### config.mk
export PLATFORM = asap7
export DESIGN_NAME = rng_arbiter_flat
export DESIGN_NICKNAME = d
export VERILOG_FILES = /design/src/rtl/rng_arb_pkg.sv /design/src/rtl/rng_arbiter_if.sv /design/src/rtl/rng_arbiter_rr_picker.sv /design/src/rtl/rng_arbiter.sv /design/src/flat_wrapper.sv
export SDC_FILE = /design/constraint.sdc
export NUM_CORES = 1
export LEC_CHECK = 0
export BUFFER_PORTS_ARGS = -buffer_cell BUFx2_ASAP7_75t_R
export CAP_MARGIN = 20
export CORE_UTILIZATION = 48
export CORNER = BC
export DETAILED_ROUTE_END_ITERATION = 10
export GPL_TIMING_DRIVEN = 0
export HOLD_SLACK_MARGIN = 3.0
export PLACE_DENSITY_LB_ADDON = 0.2
export SYNTH_ARGS = -nofsm -noshare
export SYNTH_HDL_FRONTEND = slang
export SYNTH_SLANG_ARGS = --single-unit
export TNS_END_PERCENT = 5
### constraint.sdc
# times in ps, capacitances in fF
create_clock -name clk -period 180 [get_ports clk]
set_clock_uncertainty 10 [all_clocks]
set_input_delay 27 -clock clk [delete_from_list [all_inputs] [get_ports clk]]
set_output_delay 27 -clock clk [all_outputs]
set_load 0.5 [all_outputs]
### src/rtl/rng_arb_pkg.sv
// Shared types and helpers for the PRNG round-robin arbiter.
// Holds the FSM state type, default word width and the round-robin search function.
package rng_arb_pkg;

  typedef enum logic [1:0] {
    StIdle,
    StSeed,
    StRun
  } state_e;

  localparam int unsigned RndWDefault = 5;
  localparam int unsigned MaxReq      = 8;
  localparam int unsigned MaxPtrW     = 3;

  typedef struct packed {
    logic               found;
    logic [MaxPtrW-1:0] idx;
  } rr_pick_t;

  // First set bit at index >= ptr, wrapping modulo n (n <= MaxReq).
  function automatic rr_pick_t rr_search(input logic [MaxReq-1:0]  req,
                                         input logic [MaxPtrW-1:0] ptr,
                                         input int unsigned        n);
    rr_pick_t r;
    r = '0;
    for (int unsigned k = 0; k < MaxReq; k++) begin
      logic [MaxPtrW-1:0] idx;
      idx = MaxPtrW'((32'(ptr) + k) % n);
      if ((k < n) && !r.found && req[idx]) begin
        r.found = 1'b1;
        r.idx   = idx;
      end
    end
    return r;
  endfunction

endpackage

### src/rtl/rng_arbiter_if.sv
// Consumer-facing draw bus of the PRNG arbiter.
// master = GA consumer side, slave = arbiter side.
interface rng_arbiter_if #(
  parameter int unsigned NUM_REQ = 4,
  parameter int unsigned RND_W   = 5
);

  logic [NUM_REQ-1:0] req;
  logic [NUM_REQ-1:0] gnt;
  logic [2*RND_W-1:0] rnd_data;
  logic               ready;

  modport master (
    output req,
    input  gnt,
    input  rnd_data,
    input  ready
  );

  modport slave (
    input  req,
    output gnt,
    output rnd_data,
    output ready
  );

endinterface

### src/rtl/rng_arbiter_rr_picker.sv
// Combinational round-robin picker: request vector + pointer -> one-hot pick and next pointer.
// Reusable by any arbiter of up to eight requesters.
module rr_picker
  import rng_arb_pkg::*;
#(
  parameter  int unsigned NUM_REQ = 4,
  localparam int unsigned PtrW    = $clog2(NUM_REQ)
) (
  input  logic [NUM_REQ-1:0] req,
  input  logic [PtrW-1:0]    rr_ptr,
  output logic               any,
  output logic [NUM_REQ-1:0] pick,
  output logic [PtrW-1:0]    next_ptr
);

  rr_pick_t r;

  always_comb begin
    r        = rr_search(MaxReq'(req), MaxPtrW'(rr_ptr), NUM_REQ);
    any      = r.found;
    pick     = '0;
    next_ptr = '0;
    if (r.found) begin
      pick[r.idx[PtrW-1:0]] = 1'b1;
      next_ptr = (r.idx == MaxPtrW'(NUM_REQ - 1)) ? '0 : PtrW'(r.idx + 1'b1);
    end
  end

endmodule

### src/rtl/rng_arbiter.sv
// Seeds the shared PRNG and hands out one fresh {random1, random0} pair per grant, round-robin.
// Optional draw counter output enabled by defining RNG_ARB_STATS_EN.
module rng_arbiter
  import rng_arb_pkg::*;
#(
  parameter int unsigned NUM_REQ = 4,
  parameter int unsigned WARMUP  = 8,
  parameter int unsigned RND_W   = RndWDefault
) (
  input  logic              clk,
  input  logic              rst,
  input  logic              seed_load,
  input  logic [31:0]       seed_in,
  output logic [31:0]       prg_seed,
  input  logic [RND_W-1:0]  random0,
  input  logic [RND_W-1:0]  random1,
  rng_arbiter_if.slave      bus
`ifdef RNG_ARB_STATS_EN
  ,
  output logic [31:0]       draw_count
`endif
);

  localparam int unsigned PtrW = $clog2(NUM_REQ);
  localparam int unsigned CntW = (WARMUP > 1) ? $clog2(WARMUP) : 1;

  state_e             state_q, state_d;
  logic [CntW-1:0]    cnt_q, cnt_d;
  logic [31:0]        seed_q, seed_d;
  logic               ready_q, ready_d;
  logic [NUM_REQ-1:0] gnt_q, gnt_d;
  logic [2*RND_W-1:0] rnd_q, rnd_d;
  logic [PtrW-1:0]    ptr_q, ptr_d;

  logic               pick_any;
  logic [NUM_REQ-1:0] pick;
  logic [PtrW-1:0]    pick_next_ptr;

  rr_picker #(
    .NUM_REQ (NUM_REQ)
  ) u_rr_picker (
    .req      (bus.req),
    .rr_ptr   (ptr_q),
    .any      (pick_any),
    .pick     (pick),
    .next_ptr (pick_next_ptr)
  );

  always_comb begin
    state_d = state_q;
    cnt_d   = cnt_q;
    seed_d  = seed_q;
    ready_d = 1'b0;
    gnt_d   = '0;
    rnd_d   = rnd_q;
    ptr_d   = ptr_q;
    // A seed load from any state restarts warm-up; any pending request is dropped.
    if (seed_load) begin
      seed_d  = seed_in;
      cnt_d   = CntW'(WARMUP - 1);
      state_d = StSeed;
    end else begin
      unique case (state_q)
        StIdle: ;
        StSeed: begin
          if (cnt_q == '0) begin
            state_d = StRun;
          end else begin
            cnt_d = cnt_q - CntW'(1);
          end
        end
        StRun: begin
          ready_d = 1'b1;
          if (pick_any) begin
            gnt_d = pick;
            rnd_d = {random1, random0};
            ptr_d = pick_next_ptr;
          end
        end
        default: state_d = StIdle;
      endcase
    end
  end

  always_ff @(posedge clk) begin
    if (rst) begin
      state_q <= StIdle;
      cnt_q   <= '0;
      seed_q  <= '0;
      ready_q <= 1'b0;
      gnt_q   <= '0;
      rnd_q   <= '0;
      ptr_q   <= '0;
    end else begin
      state_q <= state_d;
      cnt_q   <= cnt_d;
      seed_q  <= seed_d;
      ready_q <= ready_d;
      gnt_q   <= gnt_d;
      rnd_q   <= rnd_d;
      ptr_q   <= ptr_d;
    end
  end

  assign prg_seed     = seed_q;
  assign bus.gnt      = gnt_q;
  assign bus.rnd_data = rnd_q;
  assign bus.ready    = ready_q;

`ifdef RNG_ARB_STATS_EN
  logic [31:0] draw_cnt_q;

  always_ff @(posedge clk) begin
    if (rst || seed_load) begin
      draw_cnt_q <= '0;
    end else if (gnt_q != '0) begin
      draw_cnt_q <= draw_cnt_q + 32'd1;
    end
  end

  assign draw_count = draw_cnt_q;
`endif

endmodule

### src/flat_wrapper.sv
// flat-port wrapper written by rule: the top's interface ports become plain ports
module rng_arbiter_flat import rng_arb_pkg::*;
#(
  parameter int unsigned NUM_REQ = 4,
  parameter int unsigned WARMUP  = 8,
  parameter int unsigned RND_W   = RndWDefault
)
  (clk, rst, seed_load, seed_in, prg_seed, random0, random1, bus_req, bus_gnt, bus_rnd_data, bus_ready);
  rng_arbiter_if #(.NUM_REQ(NUM_REQ), .RND_W(RND_W)) bus_i ();
  input  logic clk;
  input  logic rst;
  input  logic seed_load;
  input  logic [31:0] seed_in;
  output logic [31:0] prg_seed;
  input  logic [RND_W-1:0] random0;
  input  logic [RND_W-1:0] random1;
  input wire logic [$bits(bus_i.req)-1:0] bus_req;
  output wire logic [$bits(bus_i.gnt)-1:0] bus_gnt;
  output wire logic [$bits(bus_i.rnd_data)-1:0] bus_rnd_data;
  output wire logic [$bits(bus_i.ready)-1:0] bus_ready;
  assign bus_i.req = bus_req;
  assign bus_gnt = bus_i.gnt;
  assign bus_rnd_data = bus_i.rnd_data;
  assign bus_ready = bus_i.ready;
  rng_arbiter #(.NUM_REQ(NUM_REQ), .WARMUP(WARMUP), .RND_W(RND_W)) u_core (.clk(clk), .rst(rst), .seed_load(seed_load), .seed_in(seed_in), .prg_seed(prg_seed), .random0(random0), .random1(random1), .bus(bus_i));
endmodule
==> flow_metrics.tcl, run 1 <==
set metrics [dict create \
    status "finished, final reports clean" \
    relSlewSlack 0.864 \
    wl_per_cell_um 1.45 \
    ys_types 19 \
    syn_avg_cell_area_sq_um 0.126 \
    switching_share 0.251 \
    core_area_sq_um 66.5 \
    cts_resized 0 \
    vias_per_cell 5.56 \
    final_common_cell "BUFx2" \
    min_period_ps 173 \
    tns_ps 0 \
    final_cell_mix "BUFx2 (198), INVx1 (59), DFFHQNx1 (54), NAND2x1 (39), OA211x2 (38)" \
    syn_nets 309 \
    postCtsSetupRepairBufs 0 \
    internal-power_uw 682 \
    vias 2827 \
    power.leakage_uw 0.0298 \
    fp.dieArea_sq_um 105 \
    endpoint_kind "flip-flop" \
    yosys_warnings 1 \
    cts.path.max_buffers 2 \
    initial_core_util 0.494 \
    placed_area_sq_um 41.4 \
    wl_m4_um 64 \
    synthesis.area_sq_um 32.8 \
    grt_pass1_vias 2760 \
    gr-total-overflow 0 \
    n_fill_cell 315 \
    cap_violations 0 \
    crit_family "flip-flops" \
    r2r-start "u_core.state_q[1]" \
    power.switching_uw 228 \
    fin_nets 496 \
    hold_viol_final 0 \
    wl_um 737 \
    worstMarginPinSlew_ps 43.6 \
    route.m3.wl_um 350 \
    worstPathRequired_ps 204 \
    ys_seq_elements 54 \
    rsz0062_at_grt "no" \
    place_ws_ps -0.955 \
    die_h_um 10.3 \
    crit_buf_inv 2 \
    p_per_area_nw_per_um2 18800 \
    h-tree-depth 2 \
    worst-setup-path-type "reg -> reg" \
    clkPwrFrac 0.261 \
    cp_cell_sequence "INVx1 > AND3x1 > BUFx2 > AND2x4 > AO21x1 > OA21x2" \
    grt_pass1_wl_um 1180 \
    drt.antenna.violating_nets 0 \
    grt_usage 0.0843 \
    place_congestion 0.525 \
    finalSetupViolations 0 \
    power.total_uw 911 \
    cts_tree "built" \
    grt_max_degree 16 \
    rows 30 \
    clockRootBuffer "BUFx2" \
    cpMaxStageDelayCell "DFFHQNx1" \
    hold_path.class "in -> reg" \
    max_freq_mhz 5790 \
    diodes 0 \
    wirelength_m2_um 273 \
    p_comb_frac 0.200 \
    dp_hpwl_um 488 \
    max-vdd-ir-drop_mv 4.73 \
    setup_slack_ps 7.37 \
    die_w_um 10.3 \
    whs_ps 4.70 \
    final_area_sq_um 48.5 \
    drive_gt1_frac 0.583 \
    netlist_instances 260 \
    clkTransAtPathRegs_ps 35 \
    cp_max_fo 10 \
    slowest_delay_ps 49 \
    clock_sinks 54 \
    seqPwrFrac 0.539 \
    io_pins 96 \
    startpoint "u_core.state_q[1]" \
    cp_data_arrival_time_ps 197 \
    worstSkewPairLatency_ps 42 \
    critical_path.startpoint_type "flip-flop" \
    port_buffers 94 \
    drc 0 \
    first_pass_iters 3 \
    min_period_over_period 0.959 \
    hp-start "seed_in[27]" \
    initialDrtViolationCount 44 \
    cts_buffers 5 \
    synthToLayoutAreaGrowth_pct 47.7 \
    finalMaxSlewViolations 0 \
    ys_seq_area_frac 0.480 \
]
worst paths after layout:
path	endpoint	slack [ps]	cells after the start
worst min register to register	u_core.cnt_q[2]	45	2
worst max register to register	u_core.bus.rnd_data[6]	7	6
worst max-delay path	u_core.bus.rnd_data[6]	7	6
worst min-delay path	u_core.prg_seed[27]	5	3
metrics by stage:
step,instances,util
6_report,508,0.729
3_3_place_gp,414,0.623
3_5_place_dp,414,0.623
2_1_floorplan,260,-
4_1_cts,496,0.716
5_1_grt,508,0.729
tightest hold or removal path: stages:
cell and delay, ps:
BUFx2 11, BUFx2 12, OA211x2 21
state kept, by name, indices dropped and copies added (netlist names):
signal	count
u_core.bus.gnt	4
u_core.bus.ready	1
u_core.cnt_q	3
u_core.state_q	2
u_core.ptr_q	2
u_core.bus.rnd_data	10
u_core.prg_seed	32
cells in the mapped netlist, drive strengths merged:
library cell / count / area share
INV: 59 / 0.079
DFFHQN: 54 / 0.48
NAND2: 40 / 0.11
OA211: 38 / 0.13
BUF: 17 / 0.047
AO21: 14 / 0.037
OA21: 12 / 0.037
AND3: 6 / 0.016
NOR2: 6 / 0.016
OR3: 5 / 0.013
AND2: 4 / 0.012
AOI21: 2 / 0.0071
OR4: 2 / 0.0067
XOR2: 1 / 0.0053
metal layers:
metal | GRT usage | vias up | part of all wire
M7 | 0 | - | 0
M6 | 0 | 0 | 0
M5 | 0.0432 | 0 | 0.065
M4 | 0.0344 | 50 | 0.087
M3 | 0.165 | 164 | 0.47
M2 | 0.170 | 1419 | 0.37
M1 | - | 1194 | -
power by group through the flow:
stage                     clock network [uW]  logic (uW)  registers (uW)
after floorplan                            0        85.6             506
after global placement                     0         139             507
after detailed placement                   0         140             507
after CTS                                242         175             491
after global routing                     251         190             493
final                                    238         182             491
cells by family after synthesis:
kind of cell / share of synthesized area
compound gates: 0.217
xor+xnor: 0.00533
buf+inv: 0.126
flops: 0.480
simple gates: 0.173
final cells by class:
| class | count | area, sq um | share of cell area |
|---|---|---|---|
| Multi-Input combinational cell | 130 | 13.0 | 0.267 |
| Tap cell | 60 | 1.75 | 0.0361 |
| Clock buffer | 8 | 0.787 | 0.0162 |
| Buffer | 17 | 1.55 | 0.0319 |
| Sequential cell | 54 | 15.7 | 0.325 |
| Timing Repair Buffer | 180 | 13.1 | 0.271 |
| Inverter | 59 | 2.58 | 0.0532 |
what timing repair did:
action,4_1_cts,5_1_grt
setup endpoints to repair,0,0
hold endpoints to repair,47,12
hold buffers,74,12
No activity file was read; power rests on OpenSTA's default activity.
==> inputs of run 2 (changes only) <==
CTS_BUF_LIST = BUFx16f_ASAP7_75t_R   (was unset)
PLACE_DENSITY = 0.78   (was unset)
PLACE_DENSITY_LB_ADDON = unset   (was 0.2)
==> run 2 against run 1 <==
  * Register-to-register slack hardly changed
  * Count of clock-buffer cells in the layout is 2 lower
  * Hold slack worse by 0.29 ps
  * Non-clock buffer count is 77 lower
  * Sequential share of layout area is 3.3 points higher
  * Critical endpoint is now u_core.ptr_q[1]
  * Largest cell class unchanged
==> flow_metrics.tcl, run 2 (same netlist as run 1, synthesis figures left out) <==
set metrics [dict create \
    reg2reg_slack_ps 8 \
    dp_hpwl_um 504 \
    worstHoldEndpoint "u_core.prg_seed[12]" \
    diodes 0 \
    fin_nets 419 \
    min_period_over_period 0.957 \
    n_fill_cell 388 \
    r2r-end "u_core.ptr_q[1]" \
    fin_util 0.663 \
    grt_pass1_wl_um 1070 \
    hold_path.class "in -> reg" \
    finalSetupViolations 0 \
    r2r.worst_path.cells 7 \
    setup_slack_ps 7.66 \
    initialDrtViolationCount 53 \
    cts_tree "built" \
    postCtsSetupRepairBufs 0 \
    vias 2464 \
    critical_path.startpoint_type "flip-flop" \
    layout.area.seq_sq_um 15.7 \
    fp.dieArea_sq_um 105 \
    status "finished, final reports clean" \
    final_cells 430 \
    die_w_um 10.3 \
    hold_viol_final 0 \
    worstSkewPairLatency_ps 31 \
    cp_max_fo 7 \
    finalMaxSlewViolations 0 \
    gr-total-overflow 0 \
    cts_buffers 5 \
    cts_resized 0 \
    rows 30 \
    drt.antenna.violating_nets 0 \
    startpoint "u_core.ptr_q[1]" \
    clockRootBuffer "BUFx16f" \
    power.leakage_uw 0.0278 \
    first_pass_iters 4 \
    grt_usage 0.0758 \
    ctsHoldBuffers 9 \
    relSlewSlack 0.868 \
    min_period_ps 172 \
    place_ws_ps -0.918 \
    max-vdd-ir-drop_mv 10.7 \
    grt_max_degree 16 \
    route.m3.wl_um 284 \
    power.total_uw 1110 \
    drive_gt1_frac 0.492 \
    place_congestion 0.510 \
    p_per_area_nw_per_um2 25200 \
    wl_m4_um 43 \
    initial_core_util 0.494 \
    wirelength_m2_um 248 \
    final_common_cell "BUFx2" \
    worstPathRequired_ps 199 \
    rsz0062_at_grt "no" \
    r2r-start "u_core.ptr_q[1]" \
    largest_reg_flops 32 \
    die_h_um 10.3 \
    wl_per_cell_um 1.48 \
    worstMarginPinSlew_ps 42.3 \
    clkTransAtPathRegs_ps 10 \
    dp.cells 414 \
    drc 0 \
    worst-setup-path-type "reg -> reg" \
    wl_um 638 \
    synthToLayoutAreaGrowth_pct 34.2 \
    final_cell_mix "BUFx2 (115), INVx1 (60), DFFHQNx1 (54), NAND2x1 (39), OA211x2 (38)" \
    cap_violations 0 \
    vias_per_cell 5.73 \
    clock_sinks 54 \
    hp-start "seed_in[12]" \
    hold_depth 2 \
    multi_input_area_sq_um 13.0 \
    port_buffers 94 \
    endpoint_kind "flip-flop" \
    grt_pass1_vias 2520 \
    max_freq_mhz 5800 \
    cp_data_arrival_time_ps 192 \
    io_pins 96 \
    h-tree-depth 2 \
    core_area_sq_um 66.5 \
    cts.path.max_buffers 2 \
]
[run 2: cell count changes in the layout (fill, tap and decap cells not counted), sizes merged]
cell / delta
BUF: -79
INV: +1
[run 2: how the worst max path moves through the flow]
stage                      endpoint  slack, ps  depth (start not counted)
floorplan           u_core.ptr_q[1]          8                          7
global placement    u_core.ptr_q[1]       -0.5                          7
detailed placement  u_core.ptr_q[1]       -0.9                          7
CTS                 u_core.ptr_q[1]          8                          7
global route        u_core.ptr_q[1]          3                          7
finish              u_core.ptr_q[1]          8                          7
[run 2: routing by layer]
layer,GRT usage,vias up,share of wire
M4,0.0236,57,0.067
M1,-,1040,-
M2,0.161,1227,0.39
M5,0.0495,0,0.096
M7,0,-,0
M3,0.140,140,0.45
M6,0,0,0
[run 2: where the power goes]
part | switching (uW) | internal, uW
combinational | 58.1 | 85.0
sequential | 17.4 | 478
clock | 166 | 305
[run 2: cell type report]
class,count,share of cell area
Inverter,59,0.0586
Timing Repair Buffer,103,0.170
Sequential cell,54,0.357
Buffer,17,0.0351
Clock buffer,6,0.0437
Clock inverter,1,0.000993
Multi-Input combinational cell,130,0.294
Tap cell,60,0.0397
[run 2: critical path, cell delays in order, from the launching register on]
cell and delay [ps]:
DFFHQNx1 38, BUFx6f 17, NAND2x2 6, AO21x1 14, OA211x2 27, BUFx6f 16
XOR2x1 17, OA211x2 23
[run 2: stage by stage]
step / hold WS, ps / cell area [sq um] / setup TNS, ps
2_1_floorplan: 22.6 / 32.8 / 0
3_3_place_gp: 28.8 / 41.4 / -0.548
3_5_place_dp: 29.3 / 41.4 / -0.918
4_1_cts: 4.15 / 44.1 / 0
5_1_grt: 3.47 / 44.1 / 0
6_report: 4.41 / 44.1 / 0
==> inputs of run 3 (changes only) <==
HOLD_SLACK_MARGIN = 8.0   (was 3.0)
SLEW_MARGIN = 25   (was unset)
==> run 3 against run 2 <==
  * Hold slack better by 3.3 ps
  * Critical path depth stayed put
  * Sequential share of layout area is 2.0 points lower
  * Cell count is 8.4% higher
  * Worst setup slack better by 0.25 ps
  * Utilization is 3.9 points higher
  * Critical endpoint unchanged
  * Highest routed layer unchanged
==> flow_metrics.tcl, run 3 (same netlist as run 1, synthesis figures left out) <==
set metrics [dict create \
    status "finished, final reports clean" \
    cts_resized 0 \
    vias 2664 \
    port_buffers 94 \
    worstPathRequired_ps 201 \
    slowest_delay_ps 38 \
    grt_pass1_vias 2712 \
    fin_nets 455 \
    critical_path.startpoint_type "flip-flop" \
    worstSkewPairLatency_ps 32 \
    reg2reg_slack_ps 8 \
    clock_sinks 54 \
    drc 0 \
    drive_gt1_frac 0.537 \
    diodes 0 \
    switching_share 0.220 \
    worstMarginPinSlew_ps 42.4 \
    hold_viol_final 0 \
    power.total_uw 1130 \
    dp_hpwl_um 504 \
    hold_depth 3 \
    vias_per_cell 5.72 \
    largest_reg_flops 32 \
    route.m3.wl_um 319 \
    first_pass_iters 4 \
    relSlewSlack 0.868 \
    die_w_um 10.3 \
    worst-setup-path-type "reg -> reg" \
    seqPwrFrac 0.439 \
    synthToLayoutAreaGrowth_pct 42.2 \
    initialDrtViolationCount 37 \
    fin_util 0.702 \
    setup_slack_ps 7.91 \
    io_pins 96 \
    cp_data_arrival_time_ps 193 \
    power.leakage_uw 0.0294 \
    max_freq_mhz 5810 \
    core_area_sq_um 66.5 \
    cts.path.max_buffers 2 \
    grt_usage 0.0806 \
    p_per_area_nw_per_um2 24200 \
    multi_input_area_sq_um 13.0 \
    r2r-start "u_core.ptr_q[1]" \
    r2r.worst_path.cells 7 \
    clkPwrFrac 0.419 \
    initial_core_util 0.494 \
    grt_max_degree 16 \
    layout.area.seq_sq_um 15.7 \
    postCtsSetupRepairBufs 0 \
    ctsHoldBuffers 45 \
    max-vdd-ir-drop_mv 10.7 \
    wl_per_cell_um 1.46 \
    finalMaxSlewViolations 0 \
    rsz0062_at_grt "no" \
    wirelength_m2_um 253 \
    h-tree-depth 2 \
    cp_cell_sequence "BUFx6f > NAND2x2 > AO21x1 > OA211x2 > BUFx6f > XOR2x1 > OA211x2" \
    cts_buffers 5 \
    worstHoldEndpoint "u_core.state_q[1]" \
    hp-start "seed_load" \
    cts_tree "built" \
    wl_um 682 \
    grt_pass1_wl_um 1130 \
    die_h_um 10.3 \
    drt.antenna.violating_nets 0 \
    whs_ps 7.70 \
    gr-total-overflow 0 \
    dp.cells 414 \
    min_period_ps 172 \
    final_cell_mix "BUFx2 (151), INVx1 (60), DFFHQNx1 (54), NAND2x1 (39), OA211x2 (38)" \
    r2r-end "u_core.ptr_q[1]" \
    n_fill_cell 370 \
    cp_max_fo 7 \
    final_cells 466 \
    p_comb_frac 0.143 \
    cpMaxStageDelayCell "DFFHQNx1" \
    final_common_cell "BUFx2" \
    internal-power_uw 881 \
    clockRootBuffer "BUFx16f" \
    finalSetupViolations 0 \
    clkTransAtPathRegs_ps 11 \
    rows 30 \
    min_period_over_period 0.956 \
    fp.dieArea_sq_um 105 \
    cap_violations 0 \
    power.switching_uw 249 \
    place_ws_ps -0.918 \
    endpoint_kind "flip-flop" \
    place_congestion 0.510 \
    hold_path.class "in -> reg" \
    wl_m4_um 50 \
]
run 3: worst max-delay path by stage:
stage | from | endpoint | slack, ps | cells after the start
CTS | u_core.ptr_q[1] | u_core.ptr_q[1] | 8 | 7
detailed placement | bus_req[2] | u_core.ptr_q[1] | -0.9 | 7
floorplan | u_core.ptr_q[1] | u_core.ptr_q[1] | 8 | 7
global placement | bus_req[2] | u_core.ptr_q[1] | -0.5 | 7
global route | u_core.ptr_q[1] | u_core.ptr_q[1] | 3 | 7
finish | u_core.ptr_q[1] | u_core.ptr_q[1] | 8 | 7
run 3: per-layer routing:
layer,track usage,share of wire,vias up
M7,0,0,-
M6,0,0,0
M5,0.0471,0.087,0
M4,0.0266,0.073,59
M3,0.159,0.47,144
M2,0.163,0.37,1349
M1,-,-,1112
run 3: metrics by stage:
stage / cell area (sq um) / setup TNS, ps
finish: 46.7 / 0
global route: 46.7 / 0
CTS: 46.7 / 0
detailed placement: 41.4 / -0.918
global placement: 41.4 / -0.548
floorplan: 32.8 / 0
run 3: final cells by class:
cell class / count / area share
repair buffers: 139 / 0.217
inverters: 59 / 0.0553
clock buffers: 6 / 0.0412
clock inverters: 1 / 0.000937
well taps: 60 / 0.0375
flip-flops and latches: 54 / 0.337
multi-input cells: 130 / 0.278
plain buffers: 17 / 0.0331
run 3: power groups by stage:
stage / combinational [uW] / sequential, uW / clock [uW]
after global placement: 138 / 507 / 0
after CTS: 162 / 496 / 476
after floorplan: 85.6 / 506 / 0
after global routing: 169 / 496 / 490
after detailed placement: 140 / 507 / 0
final: 161 / 496 / 473
run 3: worst max-delay path, delay by kind of cell (launching register included):
family / cells / cell delay (ps)
buffers and inverters: 2 / 32
AOI/OAI and AO/OA: 3 / 64
xor gates and xnor gates: 1 / 17
and+or+nand+nor: 1 / 6
DFF: 1 / 38
